## config.mk

```make
export PLATFORM = ihp-sg13g2
export DESIGN_NAME = serial_bill_sub_ctrl
export DESIGN_NICKNAME = d
export VERILOG_FILES = /design/src/rtl/serial_bill_sub_ctrl.sv
export SDC_FILE = /design/constraint.sdc
export NUM_CORES = 1
export LEC_CHECK = 0
export BUFFER_PORTS_ARGS = -buffer_cell sg13g2_buf_2
export CORE_MARGIN = 18
export CORE_UTILIZATION = 55
export DETAILED_ROUTE_END_ITERATION = 8
export GPL_TIMING_DRIVEN = 0
export PLACE_DENSITY = 0.8
export SYNTH_ARGS = -nofsm -noshare
export SYNTH_HDL_FRONTEND = slang
export SYNTH_SLANG_ARGS = --single-unit
```

## constraint.sdc

```tcl
create_clock -name clk -period 1.14 [get_ports clk]
set_clock_uncertainty 0.05 [all_clocks]
set_input_delay 0.057 -clock clk [delete_from_list [all_inputs] [get_ports clk]]
set_output_delay 0.057 -clock clk [all_outputs]
set_load 0.005 [all_outputs]
```

## src/rtl/serial_bill_sub_ctrl.sv

```systemverilog
// Bit-serial subtractor: a - b computed LSB first through one full-subtractor cell,
// with a start/busy/done handshake; result and final borrow are held between runs.
module serial_bill_sub_ctrl #(
  parameter int unsigned WIDTH = 13
) (
  input  logic             clk,
  input  logic             rst,
  input  logic             start,
  input  logic [WIDTH-1:0] a_in,
  input  logic [WIDTH-1:0] b_in,
  output logic             busy,
  output logic             done,
  output logic [WIDTH-1:0] diff_out,
  output logic             borrow_out
);

  localparam int unsigned CW = (WIDTH > 2) ? $clog2(WIDTH) : 1;
  localparam logic [CW-1:0] LAST_BIT = CW'(WIDTH - 1);

  typedef enum logic {
    IDLE,
    RUN
  } state_t;

  state_t           state, state_nx;
  logic [WIDTH-1:0] a_sh, b_sh, res;
  logic [CW-1:0]    cnt;
  logic             brw;
  logic             accept, last;
  logic             abit, bbit, dbit, bo;

  // Single full-subtractor cell shared by every bit position.
  assign abit = a_sh[0];
  assign bbit = b_sh[0];
  assign dbit = abit ^ bbit ^ brw;
  assign bo   = (~abit & bbit) | (~(abit ^ bbit) & brw);

  assign busy = (state == RUN);

  always_comb begin
    state_nx = state;
    accept   = 1'b0;
    last     = 1'b0;
    case (state)
      IDLE: begin
        if (start) begin
          accept   = 1'b1;
          state_nx = RUN;
        end
      end
      RUN: begin
        if (cnt == LAST_BIT) begin
          last     = 1'b1;
          state_nx = IDLE;
        end
      end
      default: state_nx = IDLE;
    endcase
  end

  always_ff @(posedge clk) begin
    if (rst) state <= IDLE;
    else     state <= state_nx;
  end

  always_ff @(posedge clk) begin
    if (rst) begin
      a_sh       <= '0;
      b_sh       <= '0;
      res        <= '0;
      cnt        <= '0;
      brw        <= 1'b0;
      done       <= 1'b0;
      diff_out   <= '0;
      borrow_out <= 1'b0;
    end else begin
      done <= last;
      if (accept) begin
        a_sh <= a_in;
        b_sh <= b_in;
        res  <= '0;
        cnt  <= '0;
        brw  <= 1'b0;
      end else if (state == RUN) begin
        a_sh <= {1'b0, a_sh[WIDTH-1:1]};
        b_sh <= {1'b0, b_sh[WIDTH-1:1]};
        res  <= {dbit, res[WIDTH-1:1]};
        cnt  <= cnt + 1'b1;
        brw  <= bo;
      end
      // The MSB difference bit is still combinational on the completing edge.
      if (last) begin
        diff_out   <= {dbit, res[WIDTH-1:1]};
        borrow_out <= bo;
      end
    end
  end

endmodule

```

; ---- Yosys cells after proc, flatten, opt, wreduce, memory -nomap -nowiden
; Index checks and enable logic that the tools add are counted.
; W data, S select, Z words.
[word_totals]
wordCells = 31
in_bits = 29
output_inout_bits = 16
regBits = 60
[classes]
reduce_logical = 2
mux = 10
eq_ne = 1
bitwise = 8
add_sub_neg = 1
[ops]
columns = op, count
row1 = $mux W13, 4
row2 = $mux W1, 5
row3 = $add A4 B1 Y4 const B, 1
row4 = $eq A4 B4 Y1 const B, 1
row5 = $not A1 Y1, 3
row6 = $and A1 B1 Y1, 2
row7 = $pmux W1 S2, 1
row8 = $reduce_bool A2 Y1, 1
row9 = $reduce_or A2 Y1, 1
row10 = $xor A1 B1 Y1, 2
row11 = $or A1 B1 Y1, 1

; ---- Logic depth before layout (Yosys ltp)
; Gate-level depths: netlist (run 1).
[depth]
word_depth = 4
depth_mapped = 7
depth_no_buf = 4

; ---- Worst setup path before layout (run 1)
; Ideal clock, no wire load.
[synth_timing]
kind = register -> register
start = reg cnt[0]
end = reg diff_out[10]
stages_incl_launch_ff = 6
path_slack_ns = 0.185
path_buffers = 1
setup_time_ns = 0.128
period_less_slack_ns = 0.955
arrival_ns = 0.777
required_ns = 0.962
cell_sequence = dfrbpq_1 -> nand2b_2 -> nor4_2 -> buf_8 -> nand2_1 -> o21ai_1
[synth_between]
elab_chain_cells = 3
[synth_lines]
columns = element, line_no
row1 = "start, declared", 27  ; logic [CW-1:0] cnt;
row2 = "start signal, assigned", 88  ; cnt <= cnt + 1'b1;
row3 = $eq A4 B4 Y1, 52  ; if (cnt == LAST_BIT) begin
row4 = $mux W1, 52
row5 = $mux W1, 44  ; case (state)
row6 = "end signal, assigned", 93  ; diff_out <= {dbit, res[WIDTH-1:1]};
row7 = "end, declared", 13  ; output logic [WIDTH-1:0] diff_out,
; Every way passes these cells.
; A chain may end at the register's enable or synchronous reset.

; ---- Worst setup path in the final report (run 1)
[layout_timing]
start = reg cnt[2]
end = reg diff_out[7]
; Same word-level chain as after synthesis.

==> impl_metrics.yaml, run 1 <==
synthesis:
  yosys.area.top_type: "dfrbpq_1"
  synth-seq-area-share_pct: 57.0
  yosysMostFrequentCell: "nand2_1"
  synth.area.top_cells: "dfrbpq_1, nand2_1, mux2_1, a21oi_1, o21ai_1"
  syn_avg_cell_area_um2: 17.6
  ys_ff_latch: 59
  synth.distinct_cells: 24
  yosys_warnings: 1
  yosys-top-cells-count: "nand2_1, dfrbpq_1, a21oi_1"
  synth_ff_type: "dfrbpq_1"
  syn_inst: 289
  synth_top_area_share_pct: 57.0
  synthesis.area_um2: 5070
cells_and_area:
  final-seq-area_um2: 2890
  multi_input_area_um2: 1890
  final_area_um2: 7030
  drive_gt1_share_pct: 19.6
  areaGrowthSynthToFinish_pct: 38.6
  nNetsFinal: 485
  fillers: 356
  fin_util_pct: 77.9
  diodes: 0
routing:
  routed_via_density: 5.14
  totalWireLength_mm: 9.59
  drtPass1Iterations: 4
  num_vias: 2360
  post_drt_wl_per_cell_um: 20.9
  ant_nets: 0
  drcViolationCount: 0
  initialDrtViolationCount: 145
global_routing:
  grt_start_max_net_pins: 17
  grt_overflow_total: 0
  grt_pass1_wl_mm: 14.8
  use_metal2_pct: 21.4
  top_usage_layer: "Metal2"
  grt_pass1_vias: 2397
  grtUsageTotal_pct: 7.74
  grt_use_metal3_pct: 11.0
  antenna_found_initial: 0
  metal4_usage_pct: 0
setup_path:
  start_kind: "register"
  crit_fanout: 8
  cp-end-kind: "register"
  crit_required_ns: 1.29
  slowest_stage: "dfrbpq_1"
  worstSetupPathType: "register to register"
  max_stage_delay_ns: 0.25
  arrival_ns: 1.26
  path_cells: "nand2_2 -> nor4_2 -> buf_8 -> buf_2 -> nand2_1 -> o21ai_1"
clock_network:
  cts_buffer_depth: 2
  cts.sinks: 59
  cts_root_buffer: "buf_4"
  clk_pin_slew_ns: 0.03
  clk_latency_ns: 0.33
  h-tree-depth: 4
  cts_buffers: 17
  cts_tree: "done"
die:
  start_util_pct: 56.2
  core_um2: 9030
  io_pins: 45
  fp.dieArea_um2: 17400
  tap-cell-count: 0
  dieHeight_um: 132
  fp.dieW_um: 132
  rows: 25
place:
  port_buffers: 43
  place.gp.congestion: 0.472
  place_area_um2: 6010
  place_ws_ns: -0.312
  hpwlAfterDp_mm: 6.56
timing:
  slew_violations: 0
  worst_slack_ns: 0.0342
  drv_fanout: 1
  period_needed_ns: 1.11
  finalCritPeriodShare_pct: 97.0
  finalSetupTns_ns: 0
  max_freq_mhz: 904
  finalSetupViolCount: 0
  tightest_slew_ns: 0.236
  hold_viol: 0
  slew-limit-headroom_pct: 90.6
power:
  ir_drop_v: 0.00712
  p_seq_share_pct: 58.8
  p_sw_uw: 788
  combPwrFrac_pct: 7.6
  p_sw_share_pct: 15.9
  power_density_nw_per_um2: 703
  p_clk_share_pct: 33.6
  p_int_uw: 4150
  power.leakage_uw: 0.181
  p_total_uw: 4940
worst_hold_path:
  hold_class: "primary input to register"
run_status:
  status: "complete, but fails checks"
  violations: "fanout limit"
job:
  maxCapViolCount: 0
worst max-delay path: cells and delay by family (launching register included):
kind                   cells  cell delay, ns
and+or+nand+nor            3            0.38
buffers and inverters      2            0.26
DFF                        1            0.25
AOI/OAI and AO/OA          1            0.05
layout make-up:
class / count / area share, %
Multi-Input combinational cell: 193 / 26.9
Tie cell: 59 / 6.09
Clock buffer: 17 / 5.58
Clock inverter: 5 / 0.387
Buffer: 19 / 3.25
Sequential cell: 59 / 41.2
Inverter: 16 / 1.26
Timing Repair Buffer: 91 / 15.3
power groups by stage:
stage | Clock, uW | Combinational, uW | Sequential [uW]
2_1_floorplan | 0 | 187 | 2920
3_3_place_gp | 0 | 250 | 2930
3_5_place_dp | 0 | 275 | 2930
4_1_cts | 1690 | 350 | 2900
5_1_grt | 1780 | 408 | 2910
6_report | 1660 | 375 | 2900
state kept, by name, summed over array words and instances, names as in the netlist:
name        cells
res            12
b_sh           13
borrow_out      1
busy            1
brw             1
diff_out       13
done            1
a_sh           13
cnt             4
cells in the final DEF (no fill, tap or decap), types with 3 or more instances in the layout:
| cell type | Yosys | layout |
|---|---|---|
| xnor2_1 | 3 | 3 |
| nor2_1 | 17 | 17 |
| buf_2 | 7 | 52 |
| buf_4 | 2 | 6 |
| dfrbpq_1 | 59 | 57 |
| and2_1 | 13 | 13 |
| mux2_1 | 24 | 24 |
| xor2_1 | 3 | 3 |
| a21oi_1 | 41 | 41 |
| buf_1 | 9 | 17 |
| inv_1 | 16 | 20 |
| tiehi | 1 | 59 |
| dlygate4sd3_1 | 0 | 29 |
| o21ai_1 | 16 | 16 |
| buf_8 | 2 | 23 |
| nand2_1 | 63 | 63 |
worst paths after layout:
check         start     endpoint  slack [ns]  cells after the start
max reg2reg  cnt[2]  diff_out[7]        0.03                      6
min           start      a_sh[7]        0.09                      5
max          cnt[2]  diff_out[7]        0.03                      6
min reg2reg  res[1]  diff_out[0]        0.24                      2
stage by stage:
step                hold WS, ns  std cells
floorplan                 0.161        347
global placement          0.224        390
detailed placement        0.221        408
CTS                      0.0305        459
global route              0.102        459
finish                   0.0924        459
kinds of logic after synthesis:
kind of cell	Yosys count	synth area share (%)
DFF	59	57.0
muxes	24	8.58
AOI/OAI and AO/OA	58	10.4
buffers and inverters	36	5.76
xor gates and xnor gates	6	1.72
other	1	0.143
and+or+nand+nor	105	16.4
layer usage:
| layer | vias to the layer above | wire [um] |
|---|---|---|
| Metal1 | 1269 | - |
| Metal2 | 1029 | 5640 |
| Metal3 | 62 | 3670 |
| Metal4 | 0 | 286 |
| Metal5 | - | 0 |
repair_timing:
action                                  4_1_cts  5_1_grt
setup buffers                                 1        0
pin swaps                                     1        0
endpoints found under the hold margin        31        7
hold buffers                                 28        1
gates resized for setup                      17       10
endpoints found under the setup margin       42       36
(Power assumes the default switching activity.)
==> inputs of run 2 (changes only) <==
Settings changed: CORE_ASPECT_RATIO set to 1.25.
==> impl_metrics.yaml, run 2 (same netlist as run 1, synthesis figures left out) <==
die:
  fp.dieArea_um2: 17500
  tap-cell-count: 0
  dieHeight_um: 143
  core_um2: 9040
  start_util_pct: 56.1
  fp.dieW_um: 122
  rows: 28
  io_pins: 45
cells_and_area:
  multi_input_area_um2: 1890
  layout_commonest_cell: "nand2_1"
  nNetsFinal: 489
  final_cell_mix: "nand2_1, tiehi, dfrbpq_1"
  fin_util_pct: 78.0
  diodes: 0
  areaGrowthSynthToFinish_pct: 39.1
  top_regs: "a_sh: 13 flops, b_sh: 13 flops, diff_out: 13 flops"
  fillers: 368
  final-seq-area_um2: 2890
  drive_gt1_share_pct: 19.9
setup_path:
  start_kind: "primary input"
  ff2ff_path_depth: 8
  crit_fanout: 8
  worstSetupPathType: "primary input to register"
  cp-end-kind: "register"
  arrival_ns: 1.25
  crit_required_ns: 1.29
routing:
  post_drt_wl_per_cell_um: 20.6
  ant_nets: 0
  initialDrtViolationCount: 148
  totalWireLength_mm: 9.52
  num_vias: 2367
  routed_via_density: 5.11
  drtPass1Iterations: 4
  drcViolationCount: 0
power:
  power_density_nw_per_um2: 697
  power.leakage_uw: 0.178
  ir_drop_v: 0.00931
timing:
  hold_viol: 0
  drv_fanout: 1
  slew-limit-headroom_pct: 90.5
  finalCritPeriodShare_pct: 96.4
  finalSetupViolCount: 0
  max_freq_mhz: 910
  worst_slack_ns: 0.0408
  tightest_slew_ns: 0.238
  finalSetupTns_ns: 0
  slew_violations: 0
  period_needed_ns: 1.10
job:
  maxCapViolCount: 0
place:
  place_ws_ns: -0.377
  place.gp.congestion: 0.491
  hpwlAfterDp_mm: 6.70
  port_buffers: 43
run_status:
  violations: "fanout limit"
  status: "complete, but fails checks"
clock_network:
  cts.sinks: 59
  cts_root_buffer: "buf_4"
  clk_latency_ns: 0.32
  h-tree-depth: 4
  clk_pin_slew_ns: 0.03
  cts_tree: "done"
  cts_buffers: 17
  cts_buffer_depth: 2
global_routing:
  antenna_found_initial: 0
  grt_pass1_vias: 2468
  grt_overflow_total: 0
  grtUsageTotal_pct: 8.18
  grt_pass1_wl_mm: 15.6
  grt_start_max_net_pins: 17
worst_hold_path:
  holdPathStages: 5
  hold_class: "primary input to register"
==> run 2: layout make-up <==
cell class / instances / area share [%]
flip-flops and latches: 59 / 41.0
multi-input cells: 193 / 26.8
clock inverters: 5 / 0.386
plain buffers: 18 / 2.90
clock buffers: 17 / 5.55
repair buffers: 96 / 16.1
inverters: 16 / 1.26
tie cells: 59 / 6.07
==> run 2: report_power, final <==
group	switching [uW]	internal (uW)
combinational	165	206
sequential	26.9	2880
clock	578	1070
==> run 2: final timing paths <==
check | from | end | slack [ns]
min | start | b_sh[1] | 0.10
max | rst | borrow_out | 0.04
min reg2reg | res[1] | diff_out[0] | 0.24
max reg2reg | busy | diff_out[5] | 0.06
==> run 2: layer usage <==
layer / up-vias / global-route usage, % / wire (um)
Metal1: 1283 / - / -
Metal2: 1010 / 23.4 / 5670
Metal3: 74 / 10.8 / 3410
Metal4: 0 / 0 / 435
Metal5: - / 0 / 0
==> run 2: critical path, cell delays in order <==
cell           delay [ns]
dlygate4sd3_1        0.36
buf_2                0.09
buf_4                0.07
buf_2                0.12
nor4_2               0.23
buf_8                0.13
buf_1                0.08
nand2_1              0.07
o21ai_1              0.04
==> run 2: repair_timing <==
item / in CTS / in global routing
cloned: 0 / 0
endpoints found under the setup margin: 46 / 38
resized for setup: 18 / 13
pin swaps: 1 / 2
endpoints found under the hold margin: 31 / 4
hold buffers: 28 / 1
setup buffers: 3 / 3
==> run 2: metrics by stage <==
stage	std cells	total power [uW]	cell area, um^2	hold WS, ns
4_1_cts	460	4930	6970	0.0396
5_1_grt	463	5090	7060	0.0944
3_5_place_dp	408	3200	6010	0.235
2_1_floorplan	347	3110	5490	0.161
3_3_place_gp	390	3180	5880	0.228
6_report	463	4920	7060	0.100
==> inputs of run 3 (changes only) <==
Settings changed: ABC_AREA set to 1, PLACE_DENSITY 0.8 to 0.88.
==> impl_metrics.yaml, run 3 <==
run_status:
  status: "complete, but fails checks"
  violations: "fanout limit"
synthesis:
  syn_inst: 275
  ys_ff_latch: 59
  synthesis.area_um2: 4750
  yosys.area.top_type: "dfrbpq_1"
  synthSimpleGateAreaFrac_pct: 19.7
  yosys-top-cells-count: "nand2_1, dfrbpq_1, a21oi_1"
  synth.distinct_cells: 21
  synth_top_area_share_pct: 60.8
  synth_ff_type: "dfrbpq_1"
  syn_avg_cell_area_um2: 17.3
  synthMuxAreaShare_pct: 0
  yosys_warnings: 1
  synth-seq-area-share_pct: 60.8
  yosysMostFrequentCell: "nand2_1"
  synth_xor_area_share_pct: 0.306
  synth.area.top_cells: "dfrbpq_1, nand2_1, a21oi_1, a22oi_1, nand3_1"
  synth_comb_area_leader: "simple AND/OR/NAND/NOR gates"
  synth_compound_area_share_pct: 14.0
setup_path:
  slowest_stage: "dfrbpq_2"
  r2r_slack_ns: 0.02
  cp-end-kind: "register"
  worstSetupPathType: "register to register"
  crit_top_cell: "buf_8"
  ff2ff_path_depth: 7
  max_stage_delay_ns: 0.19
  crit_required_ns: 1.28
  arrival_ns: 1.26
  r2r-end: "a_sh[4]"
  crit_fanout: 8
  worstReg2RegStart: "busy"
  path_cells: "buf_8 -> nor2_2 -> buf_4 -> buf_2 -> buf_8 -> nand2_1 -> a21oi_1"
  start_kind: "register"
place:
  hpwlAfterDp_mm: 6.60
  place.gp.congestion: 0.490
  port_buffers: 44
  place_area_um2: 5700
  place_ws_ns: -0.187
timing:
  drv_fanout: 1
  slew_violations: 0
  slew-limit-headroom_pct: 92.4
  finalCritPeriodShare_pct: 98.2
  finalSetupTns_ns: 0
  max_freq_mhz: 893
  finalSetupViolCount: 0
  worst_slack_ns: 0.0202
  tightest_slew_ns: 0.190
  period_needed_ns: 1.12
  timing.hold.ws_ns: 0.0707
  hold_viol: 0
worst_hold_path:
  worstHoldStart: "rst"
  holdPathStages: 4
  hold_end: "a_sh[1]"
  hold_class: "primary input to register"
cells_and_area:
  areaGrowthSynthToFinish_pct: 42.4
  multi_input_area_um2: 1620
  drive_gt1_share_pct: 21.3
  diodes: 0
  layout_commonest_cell: "nand2_1"
  top_regs: "a_sh: 13 flops, b_sh: 13 flops, diff_out: 13 flops"
  final_cell_mix: "nand2_1, tiehi, dfrbpq_1"
  nNetsFinal: 481
  fillers: 310
  final-seq-area_um2: 2890
  final_area_um2: 6770
routing:
  post_drt_wl_per_cell_um: 23.0
  ant_nets: 0
  totalWireLength_mm: 10.5
  wl_metal3_mm: 3.68
  drcViolationCount: 0
  routed_via_density: 5.39
  drtPass1Iterations: 4
  num_vias: 2453
  drt-metal2-wl_mm: 6.07
  initialDrtViolationCount: 171
  wl_metal4_um: 720
global_routing:
  grt_start_max_net_pins: 17
  grt_pass1_wl_mm: 15.8
  antenna_found_initial: 0
  grtUsageTotal_pct: 8.77
  grt_overflow_total: 0
  grt_pass1_vias: 2447
clock_network:
  cts_tree: "done"
  cts_buffer_depth: 2
  cts_root_buffer: "buf_4"
  h-tree-depth: 4
  cts_buffers: 17
  clk_latency_ns: 0.33
  clk_pin_slew_ns: 0.03
  cts.sinks: 59
die:
  fp.dieW_um: 119
  tap-cell-count: 0
  rows: 27
  dieHeight_um: 140
  core_um2: 8430
  start_util_pct: 56.4
  fp.dieArea_um2: 16700
  io_pins: 45
power:
  power_density_nw_per_um2: 723
  p_total_uw: 4890
  ir_drop_v: 0.00925
  power.leakage_uw: 0.159
job:
  maxCapViolCount: 0
==> run 3: cell types whose count changed in the layout (fill, tap and decap cells not counted), sizes merged, moves of 3 or more <==
cell   previous run  this run
buf             102       105
o21ai            16         2
a22oi             0        26
xor2              3         0
nand3             1        16
nor2             17        12
inv              21        16
nand2            65        82
mux2             24         0
and2             13         1
==> run 3: how the worst max path moves through the flow <==
stage	start	endpoint	slack, ns	cells past startpoint
floorplan	busy	diff_out[10]	0.18	9
global placement	busy	b_sh[11]	0.05	5
detailed placement	busy	diff_out[7]	-0.19	10
CTS	busy	diff_out[7]	0.01	10
global route	busy	a_sh[0]	-0.03	5
finish	busy	a_sh[4]	0.02	7
==> run 3: final cells by class <==
class	count	share of cell area, %
plain buffers	18	2.68
clock buffers	17	5.79
clock inverters	5	0.402
inverters	11	0.912
multi-input cells	186	23.9
flip-flops and latches	59	42.7
tie cells	59	6.33
repair buffers	100	17.2
==> run 3: kinds of logic (layout without fill, tap and decap cells) <==
group                  after synthesis  in the layout
XOR/XNOR                             1              1
flip-flops                          59             59
buffers and inverters               29            151
AO/OA/AOI/OAI                       68             68
AND/OR/NAND/NOR                    117            117
other                                1             59
==> run 3: report_power, final <==
part | total [uW] | internal [uW] | switching (uW)
logic | 324 | 159 | 165
clock network | 1670 | 1070 | 598
registers | 2900 | 2880 | 28.5
total | 4890 | 4100 | 791
==> run 3: critical path, delay by kind of cell, from the launching register on <==
kind / cells / cell delay [ns]
simple gates: 2 / 0.17
compound gates: 1 / 0.14
flops: 1 / 0.19
buf+inv: 4 / 0.42
==> run 3: routing by layer <==
layer | vias to the layer above | GRT usage (%) | part of all wire, %
Metal3 | 92 | 11.7 | 35
Metal2 | 1083 | 24.7 | 58
Metal5 | - | 0 | 0
Metal1 | 1278 | - | -
Metal4 | 0 | 0.255 | 6.9
==> run 3: metrics by stage <==
step                instances  utilization, %
finish                    455            80.3
global route              455            80.3
CTS                       448            78.9
detailed placement        395            67.7
global placement          377            66.1
floorplan                 333               -
==> run 3: repair_timing <==
action                     CTS  global route
hold buffers                30             0
pin swaps                    0             2
setup endpoints to repair   36            38
setup buffers                1             7
resized for setup           11            16
hold endpoints to repair    34             0
